## src/rtl/adder_and_subtractor_64bit_pkg.sv

```systemverilog
// Shared width default and Cin mode encoding for the 64-bit adder/subtractor.
package adder_and_subtractor_64bit_pkg;

   localparam int WIDTH_DEFAULT = 64;

   typedef enum logic {
      MODE_ADD = 1'b0,
      MODE_SUB = 1'b1
   } mode_e;

endpackage

```

## src/rtl/adder_and_subtractor_64bit_mux.sv

```systemverilog
// Operand-B select: passes B unchanged for add, its complement for subtract.
module mux2to1_64bit
   import adder_and_subtractor_64bit_pkg::*;
#(
   parameter int WIDTH = WIDTH_DEFAULT
) (
   input  logic             Sel,
   input  logic [WIDTH-1:0] I0,
   input  logic [WIDTH-1:0] I1,
   output logic [WIDTH-1:0] Y
);

   assign Y = (Sel == MODE_SUB) ? I1 : I0;

endmodule

```

## src/rtl/adder_and_subtractor_64bit.sv

```systemverilog
// Registered two's-complement adder/subtractor built from 4-bit carry-lookahead
// groups; Cin selects the mode and is also the carry into bit 0.
module adder_and_subtractor_64bit
   import adder_and_subtractor_64bit_pkg::*;
#(
   parameter int WIDTH = WIDTH_DEFAULT
) (
   input  logic             clk,
   input  logic             rst,
   input  logic             En,
   input  logic [WIDTH-1:0] A,
   input  logic [WIDTH-1:0] B,
   input  logic             Cin,
   output logic [WIDTH-1:0] Out,
   output logic             Cout,
   output logic             Overflow,
   output logic             Zero
);

   localparam int GROUPS = WIDTH / 4;

   logic [WIDTH-1:0] bx;
   logic [WIDTH-1:0] p;
   logic [WIDTH-1:0] g;
   logic [WIDTH:0]   c;
   logic [WIDTH:0]   sum;
   logic             ovf_next;

   mux2to1_64bit #(.WIDTH(WIDTH)) u_bsel (
      .Sel (Cin),
      .I0  (B),
      .I1  (~B),
      .Y   (bx)
   );

   assign p    = A ^ bx;
   assign g    = A & bx;
   assign c[0] = Cin;

   // Each group resolves its internal carries and its carry-out directly from c[base].
   for (genvar k = 0; k < GROUPS; k++) begin : g_cla
      localparam int B0 = 4 * k;
      logic gg;
      logic gp;

      assign gg = g[B0+3]
                | (p[B0+3] & g[B0+2])
                | (p[B0+3] & p[B0+2] & g[B0+1])
                | (p[B0+3] & p[B0+2] & p[B0+1] & g[B0]);
      assign gp = p[B0+3] & p[B0+2] & p[B0+1] & p[B0];

      assign c[B0+1] = g[B0] | (p[B0] & c[B0]);
      assign c[B0+2] = g[B0+1] | (p[B0+1] & g[B0]) | (p[B0+1] & p[B0] & c[B0]);
      assign c[B0+3] = g[B0+2] | (p[B0+2] & g[B0+1]) | (p[B0+2] & p[B0+1] & g[B0])
                     | (p[B0+2] & p[B0+1] & p[B0] & c[B0]);
      assign c[B0+4] = gg | (gp & c[B0]);
   end

   assign sum      = {c[WIDTH], p ^ c[WIDTH-1:0]};
   assign ovf_next = (A[WIDTH-1] == bx[WIDTH-1]) && (sum[WIDTH-1] != A[WIDTH-1]);

   // Result and flag registers; every flag comes from the same 65-bit sum.
   always_ff @(posedge clk or posedge rst) begin
      if (rst) begin
         Out      <= {WIDTH{1'b0}};
         Cout     <= 1'b0;
         Overflow <= 1'b0;
         Zero     <= 1'b1;
      end else if (En) begin
         Out      <= sum[WIDTH-1:0];
         Cout     <= sum[WIDTH];
         Overflow <= ovf_next;
         Zero     <= (sum[WIDTH-1:0] == {WIDTH{1'b0}});
      end
   end

endmodule

```

## config.mk

```make
export PLATFORM = ihp-sg13g2
export DESIGN_NAME = adder_and_subtractor_64bit
export DESIGN_NICKNAME = d
export VERILOG_FILES = /design/src/rtl/adder_and_subtractor_64bit_pkg.sv /design/src/rtl/adder_and_subtractor_64bit_mux.sv /design/src/rtl/adder_and_subtractor_64bit.sv
export SDC_FILE = /design/constraint.sdc
export NUM_CORES = 1
export LEC_CHECK = 0
export BUFFER_PORTS_ARGS = -buffer_cell sg13g2_buf_1
export CAP_MARGIN = 20
export CORE_MARGIN = 20
export CORE_UTILIZATION = 28
export CTS_CLUSTER_DIAMETER = 120
export CTS_CLUSTER_SIZE = 7
export DETAILED_ROUTE_END_ITERATION = 8
export PLACE_DENSITY = 0.51
export SETUP_SLACK_MARGIN = 0.5
export SLEW_MARGIN = 20
export SYNTH_ARGS = -nofsm -noshare
export SYNTH_HDL_FRONTEND = slang
export SYNTH_SLANG_ARGS = --single-unit
```

## constraint.sdc

```tcl
create_clock -name clk -period 8.7 [get_ports clk]
set_input_delay 0.87 -clock clk [delete_from_list [all_inputs] [get_ports clk]]
set_output_delay 0.87 -clock clk [all_outputs]
set_load 0.005 [all_outputs]
```

* After elaboration in Yosys (flattened, before gate mapping)
Index checks and enable logic that the tools add are counted.
** Cells by class
- Equal/unequal tests :: 2
- Multiplexer cells :: 1
- Bitwise logic cells :: 420
- Reductions and logical operators :: 2
** Operator list (number)
- AND 1 bit :: 256
- OR 1 bit :: 160
- bitwise XOR 64 bit :: 2
- AND 64 bit :: 1
- zero test 64 bit :: 1
- two-way mux 64 bit :: 1
- inverter 64 bit :: 1
- equality test 1 bit :: 1
- logical AND 1 bit :: 1
- != test 1 bit :: 1
** Word-level totals
- Bits in registers :: 67
- Input bits :: 132
- Output and inout bits :: 67
- Word-level logic and storage cells :: 429

* Logic depth before layout (Yosys ltp)
Gate-level depths: netlist of the first run.
- Depth after elaboration :: 41
- Gate-level depth with buffers :: 32
- Gate-level depth less buffers :: 21

* Modules after synthesis
From an unflattened synthesis of the first run, not the netlist that was laid out.
** Unflattened totals
- Cells, all modules :: 1052
- Area, all modules :: 13897.7 um^2
** By module, submodules not included
- adder_and_subtractor_64bit :: instances 1, cells an instance 981, area each 12411.7 um^2, seq. area each 3282.2 um^2
- mux2to1_64bit :: instances 1, cells an instance 71, area each 1486.0 um^2, seq. area each 0.0 um^2

* Least setup slack after synthesis of the first run
No wires, ideal clock.
- Kind :: input to register
- Start :: input Cin
- End :: register Zero
- Setup time :: 0.122 ns
- Data arrival time :: 3.879 ns
- Data required time :: 8.578 ns
- Setup slack :: 4.699 ns
- Stages :: 30
- Path buffers :: 9
- Cell sequence :: buf_16 inv_2 buf_8 nor4_1 a21oi_1 a221oi_1 a221oi_1 buf_8 a221oi_1 a21o_1 buf_8 nand3_1 a22oi_1 buf_4 nand4_1 a22oi_1 buf_8 o21ai_1 buf_4 nor4_1 or4_1 buf_8 buf_16 nor3_2 nor3_2 nand4_1 xnor2_1 or4_1 nor4_2 o21ai_1
** On the way
- Word-level cells in the longest chain between the ends :: 39
- Elaborated cells between the ends (all ways) :: 410
- Those cells by class :: mux (1); bitwise (408); reduce/logical (1)
** RTL lines
- start: declaration :: line adder_and_subtractor_64bit.sv:13 : input logic Cin,
- two-way mux 64 bit :: line adder_and_subtractor_64bit_mux.sv:13 : assign Y = (Sel == MODE_SUB) ? I1 : I0;
- bitwise XOR 64 bit / AND 64 bit (equally long branches) :: line adder_and_subtractor_64bit.sv:36, adder_and_subtractor_64bit.sv:37
- AND 1 bit, on equally long branches
- OR 1 bit, or another cell as far along :: line adder_and_subtractor_64bit.sv:47 : | (p[B0+3] & g[B0+2])
- OR 1 bit, or another cell as far along :: line adder_and_subtractor_64bit.sv:48 : | (p[B0+3] & p[B0+2] & g[B0+1])
- OR 1 bit / AND 1 bit (equally long branches) :: line adder_and_subtractor_64bit.sv:49, adder_and_subtractor_64bit.sv:56
- OR 1 bit :: line adder_and_subtractor_64bit.sv:56 : assign c[B0+4] = gg | (gp & c[B0]);
- AND 1 bit :: line adder_and_subtractor_64bit.sv:56
- (+23 left out)
- AND 1 bit :: line adder_and_subtractor_64bit.sv:56
- OR 1 bit :: line adder_and_subtractor_64bit.sv:56
- AND 1 bit :: line adder_and_subtractor_64bit.sv:56
- OR 1 bit :: line adder_and_subtractor_64bit.sv:56
- AND 1 bit, on equally long branches :: line adder_and_subtractor_64bit.sv:52, adder_and_subtractor_64bit.sv:53, adder_and_subtractor_64bit.sv:55
- OR 1 bit, on equally long branches :: line adder_and_subtractor_64bit.sv:52, adder_and_subtractor_64bit.sv:53, adder_and_subtractor_64bit.sv:55
- bitwise XOR 64 bit * :: line adder_and_subtractor_64bit.sv:59 : assign sum = {c[WIDTH], p ^ c[WIDTH-1:0]};
- zero test 64 bit * :: line adder_and_subtractor_64bit.sv:73 : Zero <= (sum[WIDTH-1:0] == {WIDTH{1'b0}});
- end signal: assignment :: line adder_and_subtractor_64bit.sv:73
- end: declaration :: line adder_and_subtractor_64bit.sv:17 : output logic Zero
Every way passes the cells marked *; elsewhere a longest branch is shown, timed or not.
A chain may end at the register's enable or synchronous reset.

* Worst setup path after layout of the first run
Same ends and word-level chain as after synthesis.

==> load_flow_metrics.sql, run 1 <==
INSERT INTO impl_metrics (metric_group, metric, value, unit) VALUES
('synthesis', 'yosys_warnings', '1', ''),
('hold_path', 'hold_class', 'flip-flop to flip-flop', ''),
('clocking', 'cts.reportedPaths.clkPinSlew', '30', 'ps'),
('worst_setup_path', 'r2r_end', 'Out[17]', ''),
('clocking', 'clk_latency', '300', 'ps'),
('floorplan', 'dieWidth', '298', 'um'),
('worst_setup_path', 'critical_path_class', 'input port to flip-flop', ''),
('sta', 'drv_fanout', '1', ''),
('clocking', 'tritoncts_num_sinks', '67', ''),
('worst_setup_path', 'timing.critical_path.to', 'Zero', ''),
('synthesis', 'ys.flop_type', 'dfrbpq_1', ''),
('run_status', 'status', 'finished, violations left', ''),
('pwr', 'design_internal_power', '983', 'uW'),
('pwr', 'total_power', '1.42', 'mW'),
('cells_and_area', 'layout_cell_share_with_drive_strength_beyond_1', '2.54', '%'),
('synthesis', 'syn-mean-instance-area', '12.0', 'um2'),
('sta', 'fin_setup_tns', '0', 'ps'),
('pwr', 'power.switching', '437', 'uW'),
('sta', 'clock.fmax', '0.169', 'GHz'),
('cells_and_area', 'utilization', '29.4', '%'),
('synthesis', 'postSynthRegisterBits', '67', ''),
('floorplan', 'core_area', '65200', 'um2'),
('cells_and_area', 'final_nets', '1774', ''),
('drt', 'drt_first_iter_violations', '517', ''),
('drt', 'route.layer.metal2.wl', '24.9', 'mm'),
('clocking', 'cts_hold_repair.buffers', '0', ''),
('worst_setup_path', 'worstSetupStartpoint', 'Cin', ''),
('placement', 'dp_hpwl', '40.4', 'mm'),
('drt', 'routedWlPerCell', '28.8', 'um'),
('synthesis', 'post_synth_main_area_contributors', 'dfrbpq_1 (18%), xnor2_1 (8.9%), o21ai_1 (6.4%), a21oi_1 (5.4%), xor2_1 (5.0%)', ''),
('sta', 'finalWorstSetupSlack', '2780', 'ps'),
('cells_and_area', 'inserted_diodes', '0', ''),
('worst_setup_path', 'setup.worst_path.end_class', 'flip-flop', ''),
('clocking', 'maximum_level_of_the_cts_h_tree', '4', ''),
('floorplan', 'start_util', '28.5', '%'),
('clocking', 'cts-buffers-inserted', '17', ''),
('sta', 'max-slew-margin-rel', '77.1', '%'),
('synthesis', 'seq_area_frac_synth', '17.7', '%'),
('global_route', 'grt_util_all_layers', '6.96', '%'),
('drt', 'wl_metal3', '21.9', 'mm'),
('sta', 'endpoints_failing_setup', '0', ''),
('synthesis', 'yosysTopAreaCell', 'dfrbpq_1', ''),
('sta', 'worst_pin_slew', '575', 'ps'),
('drt', 'drt_pass1_iterations', '4', ''),
('placement', 'detailedPlace.worstSlack', '2470', 'ps'),
('synthesis', 'mappedNetlistArea', '18600', 'um2'),
('floorplan', 'die_area', '88500', 'um2'),
('pwr', 'p_sw_share', '30.7', '%'),
('drt', 'postRouteAntennaNets', '0', ''),
('worst_setup_path', 'worst-r2r-setup-slack', '8230', 'ps'),
('sta', 'final-max-slew-violation-count', '0', ''),
('worst_setup_path', 'worst-endpoint-required', '8890', 'ps'),
('sta', 'final_hold_viol_count', '0', ''),
('sta', 'hold-worst-slack', '289', 'ps'),
('drt', 'viasPerCell', '6.26', ''),
('pwr', 'power.static_leakage', '2930', 'nW'),
('synthesis', 'post_synth_top_area_share', '17.7', '%'),
('global_route', 'pin_count_of_the_biggest_net_entering_global_routing', '17', ''),
('worst_setup_path', 'reg2regPathDepth', '2', ''),
('drt', 'route.vias.total', '10300', ''),
('clocking', 'postCtsResizedCells', '0', ''),
('run_status', 'failed_checks', 'max-fanout violations', ''),
('worst_setup_path', 'maximum_net_fanout_on_the_critical_path', '8', ''),
('pwr', 'comb_power_share', '32.6', '%'),
('hold_path', 'hold_crit_start', 'Out[54]', ''),
('worst_setup_path', 'critical_path.max_stage_delay', '340', 'ps'),
('worst_setup_path', 'critPathSlowestCell', 'a22oi_1', ''),
('drt', 'metal4WireLength', '844', 'um'),
('cells_and_area', 'fillerInstances', '4573', ''),
('global_route', 'grt_first_pass_wirelength', '71.9', 'mm'),
('synthesis', 'synth_common_cells', 'o21ai_1 (131), nor2_1 (124), nand2_1 (121)', '');
layout make-up:
class	instances	area (um2)	share of cell area (%)
multi-input combinational	1185	12500	65.3
sequential	67	3280	17.1
timing repair buffer	293	2130	11.1
clock buffer	17	749	3.91
inverter	78	426	2.22
clock inverter	13	70.8	0.369
cells in the final DEF, fill, tap and decap left out, types with 54 or more instances in the layout:
master,synthesis,layout
inv_1,77,90
o21ai_1,131,131
a22oi_1,54,54
nand3_1,61,61
a21oi_1,110,110
xnor2_1,114,114
dfrbpq_1,67,67
nor2_1,124,124
nand2_1,121,121
buf_1,111,293
xor2_1,64,64
power by group through the flow:
stage / clock network (mW) / logic [mW] / registers [mW]
floorplan: 0 / 0.358 / 0.539
global placement: 0 / 0.467 / 0.546
global route: 0.440 / 0.522 / 0.550
finish: 0.418 / 0.463 / 0.542
detailed placement: 0 / 0.471 / 0.547
CTS: 0.426 / 0.473 / 0.544
kinds of logic after synthesis:
family / share of synthesized area, %
AND/OR/NAND/NOR: 28.6
buffers and inverters: 14.9
flip-flops: 17.7
XOR/XNOR: 13.9
AO/OA/AOI/OAI: 20.9
multiplexers: 4.04
worst min path at each step:
stage,endpoint,cells after the start
finish,Out[54],2
detailed placement,Out[54],2
global placement,Cout,2
CTS,Out[54],2
global route,Out[59],2
floorplan,Cout,2
routing by layer:
layer | global-route usage, % | up-vias
Metal2 | 17.0 | 4705
Metal5 | 0 | -
Metal3 | 11.4 | 188
Metal4 | 0 | 0
Metal1 | - | 5454
registers in the layout, summed over array words and instances (netlist names):
register	count
Zero	1
Out	64
Overflow	1
Cout	1
worst max-delay path: cells and delay by family:
family / cells / cell delay (ps)
AOI/OAI and AO/OA: 6 / 1440
buffers and inverters: 10 / 1830
and+or+nand+nor: 12 / 1790
xor gates and xnor gates: 1 / 170
metrics by stage:
step,cells,cell area [um2]
floorplan,1542,18600
global placement,1623,18400
detailed placement,1623,18400
CTS,1653,19200
global route,1653,19200
finish,1653,19200
(Power assumes the default switching activity.)
==> run 2: changes to the inputs <==
clock period = 5.57 ns   (was 8.7 ns; I/O delays follow)
==> load_flow_metrics.sql, run 2 (synthesis gave the netlist of run 1 again) <==
INSERT INTO impl_metrics (metric_group, metric, value, unit) VALUES
('sta', 'period_minus_slack', '4640', 'ps'),
('global_route', 'globalRoute.totalOverflow', '0', ''),
('placement', 'io_buffer_count', '198', ''),
('floorplan', 'nWellTaps', '0', ''),
('sta', 'hold-worst-slack', '288', 'ps'),
('cells_and_area', 'final_nets', '1791', ''),
('sta', 'drv_fanout', '1', ''),
('clocking', 'cts.reportedPaths.clkPinSlew', '30', 'ps'),
('sta', 'final_hold_viol_count', '0', ''),
('pwr', 'design_internal_power', '1.54', 'mW'),
('cells_and_area', 'largest_register_ffs', '64', ''),
('global_route', 'grt_busiest_layer', 'Metal2', ''),
('clocking', 'tritoncts_num_sinks', '67', ''),
('sta', 'finalWorstSetupSlack', '929', 'ps'),
('sta', 'fin_worst_skew', '0', 'ps'),
('drt', 'route.vias.total', '10500', ''),
('worst_setup_path', 'cp-start-kind', 'input port', ''),
('worst_setup_path', 'critical_path.max_stage_delay', '440', 'ps'),
('global_route', 'metal3_usage_in_global_routing', '11.3', '%'),
('drt', 'drt_first_iter_violations', '436', ''),
('run_status', 'failed_checks', 'max-fanout violations', ''),
('cells_and_area', 'largest-register', 'Out', ''),
('cells_and_area', 'layout_cell_share_with_drive_strength_beyond_1', '3.41', '%'),
('drt', 'viasPerCell', '6.28', ''),
('placement', 'dp_hpwl', '41.1', 'mm'),
('pwr', 'power.ir.vdd_worst', '1.66', 'mV'),
('clocking', 'cts-buffers-inserted', '17', ''),
('cells_and_area', 'layout.cells.most_common', 'buf_1', ''),
('pwr', 'total_power', '2.23', 'mW'),
('drt', 'routedWlPerCell', '28.9', 'um'),
('pwr', 'seq_power_share', '38.1', '%'),
('sta', 'worst_pin_slew', '452', 'ps'),
('pwr', 'power.switching', '685', 'uW'),
('placement', 'detailedPlace.worstSlack', '251', 'ps'),
('floorplan', 'start_util', '28.5', '%'),
('clocking', 'maximum_level_of_the_cts_h_tree', '4', ''),
('pwr', 'power.static_leakage', '2910', 'nW'),
('worst_setup_path', 'critPathSlowestCell', 'a221oi_1', ''),
('floorplan', 'core_area', '65200', 'um2'),
('sta', 'final-max-slew-violation-count', '0', ''),
('floorplan', 'die_area', '88500', 'um2'),
('cells_and_area', 'final_area', '19400', 'um2'),
('worst_setup_path', 'worst-endpoint-required', '5750', 'ps'),
('floorplan', 'die_height', '298', 'um'),
('drt', 'postRouteWirelength', '48.3', 'mm'),
('floorplan', 'boundary_pin_count', '199', ''),
('clocking', 'clk_latency', '300', 'ps'),
('clocking', 'cts_hold_repair.buffers', '0', ''),
('cells_and_area', 'most-common-layout-cells', 'buf_1 (299), o21ai_1 (131), nor2_1 (124)', ''),
('clocking', 'cts_max_path_buffers', '2', ''),
('global_route', 'grt_util_metal2', '17.2', '%'),
('cells_and_area', 'finish.cell_count_without_fillers', '1670', ''),
('sta', 'clock.fmax', '0.215', 'GHz'),
('global_route', 'first_global_vias', '10300', ''),
('placement', 'rd_place_congestion', '0.532', ''),
('pwr', 'clkPwrFrac', '29.0', '%'),
('sta', 'min_period_over_period', '83.3', '%'),
('global_route', 'pin_count_of_the_biggest_net_entering_global_routing', '17', ''),
('cells_and_area', 'utilization', '29.7', '%'),
('drt', 'drt_pass1_iterations', '5', ''),
('pwr', 'comb_power_share', '33.0', '%'),
('cells_and_area', 'inserted_diodes', '0', ''),
('hold_path', 'hold_class', 'flip-flop to flip-flop', ''),
('global_route', 'grt_first_pass_wirelength', '71.9', 'mm'),
('sta', 'endpoints_failing_setup', '0', ''),
('worst_setup_path', 'critical_path_arrival', '4830', 'ps'),
('global_route', 'metal4_usage', '0', '%'),
('job', 'cap_viol_max_count', '0', ''),
('cells_and_area', 'synthToLayoutAreaGrowth', '4.27', '%'),
('global_route', 'antenna_found_initial', '0', ''),
('worst_setup_path', 'maximum_net_fanout_on_the_critical_path', '8', ''),
('clocking', 'cts_tree', 'built', ''),
('floorplan', 'row_count', '67', ''),
('run_status', 'status', 'finished, violations left', ''),
('pwr', 'power.density_cell_area', '115', 'nW/um2'),
('sta', 'max-slew-margin-rel', '82.0', '%'),
('placement', 'number_of_placed_instances_with_taps_included', '1630', ''),
('placement', 'placed_cell_area', '18400', 'um2'),
('sta', 'grt_setup_unrepaired', 'no', ''),
('sta', 'fin_setup_tns', '0', 'ps'),
('drt', 'drt_drc_violations_left', '0', ''),
('pwr', 'p_sw_share', '30.7', '%'),
('drt', 'postRouteAntennaNets', '0', ''),
('clocking', 'cts-root-buf', 'buf_8', ''),
('worst_setup_path', 'critical_path_class', 'input port to flip-flop', ''),
('floorplan', 'dieWidth', '298', 'um'),
('global_route', 'grt_util_all_layers', '6.98', '%'),
('worst_setup_path', 'setup.worst_path.end_class', 'flip-flop', '');
## run 2: layer usage
metal | vias to the layer above | part of all wire (%) | wire [um]
Metal1 | 5487 | - | -
Metal2 | 4822 | 53 | 25700
Metal3 | 178 | 45 | 21800
Metal4 | 0 | 1.7 | 812
Metal5 | - | 0 | 0
## run 2: cell type report
class	count	area, um2
sequential	67	3280
fill	4603	45800
inverter	78	426
clock inverter	13	70.8
multi-input combinational	1185	12600
clock buffer	17	749
timing repair buffer	310	2280
## run 2: timing repair
item | 4_1_cts | 5_1_grt
setup buffers | 0 | 10
setup endpoints to repair | 0 | 7
resized for setup | 0 | 4
## run 2: worst paths after layout
| check | depth (start not counted) | start | slack (ps) | end |
|---|---|---|---|---|
| hold reg to reg | 2 | Out[59] | 290 | Out[59] |
| max in group asynchronous | 5 | rst | 4250 | Out[34] |
| setup reg to reg | 2 | Out[28] | 5100 | Out[28] |
| min in group asynchronous | 2 | rst | 700 | Out[60] |
| hold / removal | 2 | Out[59] | 290 | Out[59] |
| setup / recovery | 28 | Cin | 930 | Zero |
## run 2: critical path: cells and delay by family
family                 cells  cell delay (ps)
XOR/XNOR                   2              210
buffers and inverters      8             1220
AND/OR/NAND/NOR           12             1880
AO/OA/AOI/OAI              6              960
## run 2: power by group through the flow
stage | sequential (mW) | clock (mW) | combinational (mW)
after global placement | 0.856 | 0 | 0.731
after CTS | 0.852 | 0.659 | 0.739
after detailed placement | 0.856 | 0 | 0.737
final | 0.849 | 0.646 | 0.735
after floorplan | 0.843 | 0 | 0.558
after global routing | 0.861 | 0.681 | 0.824
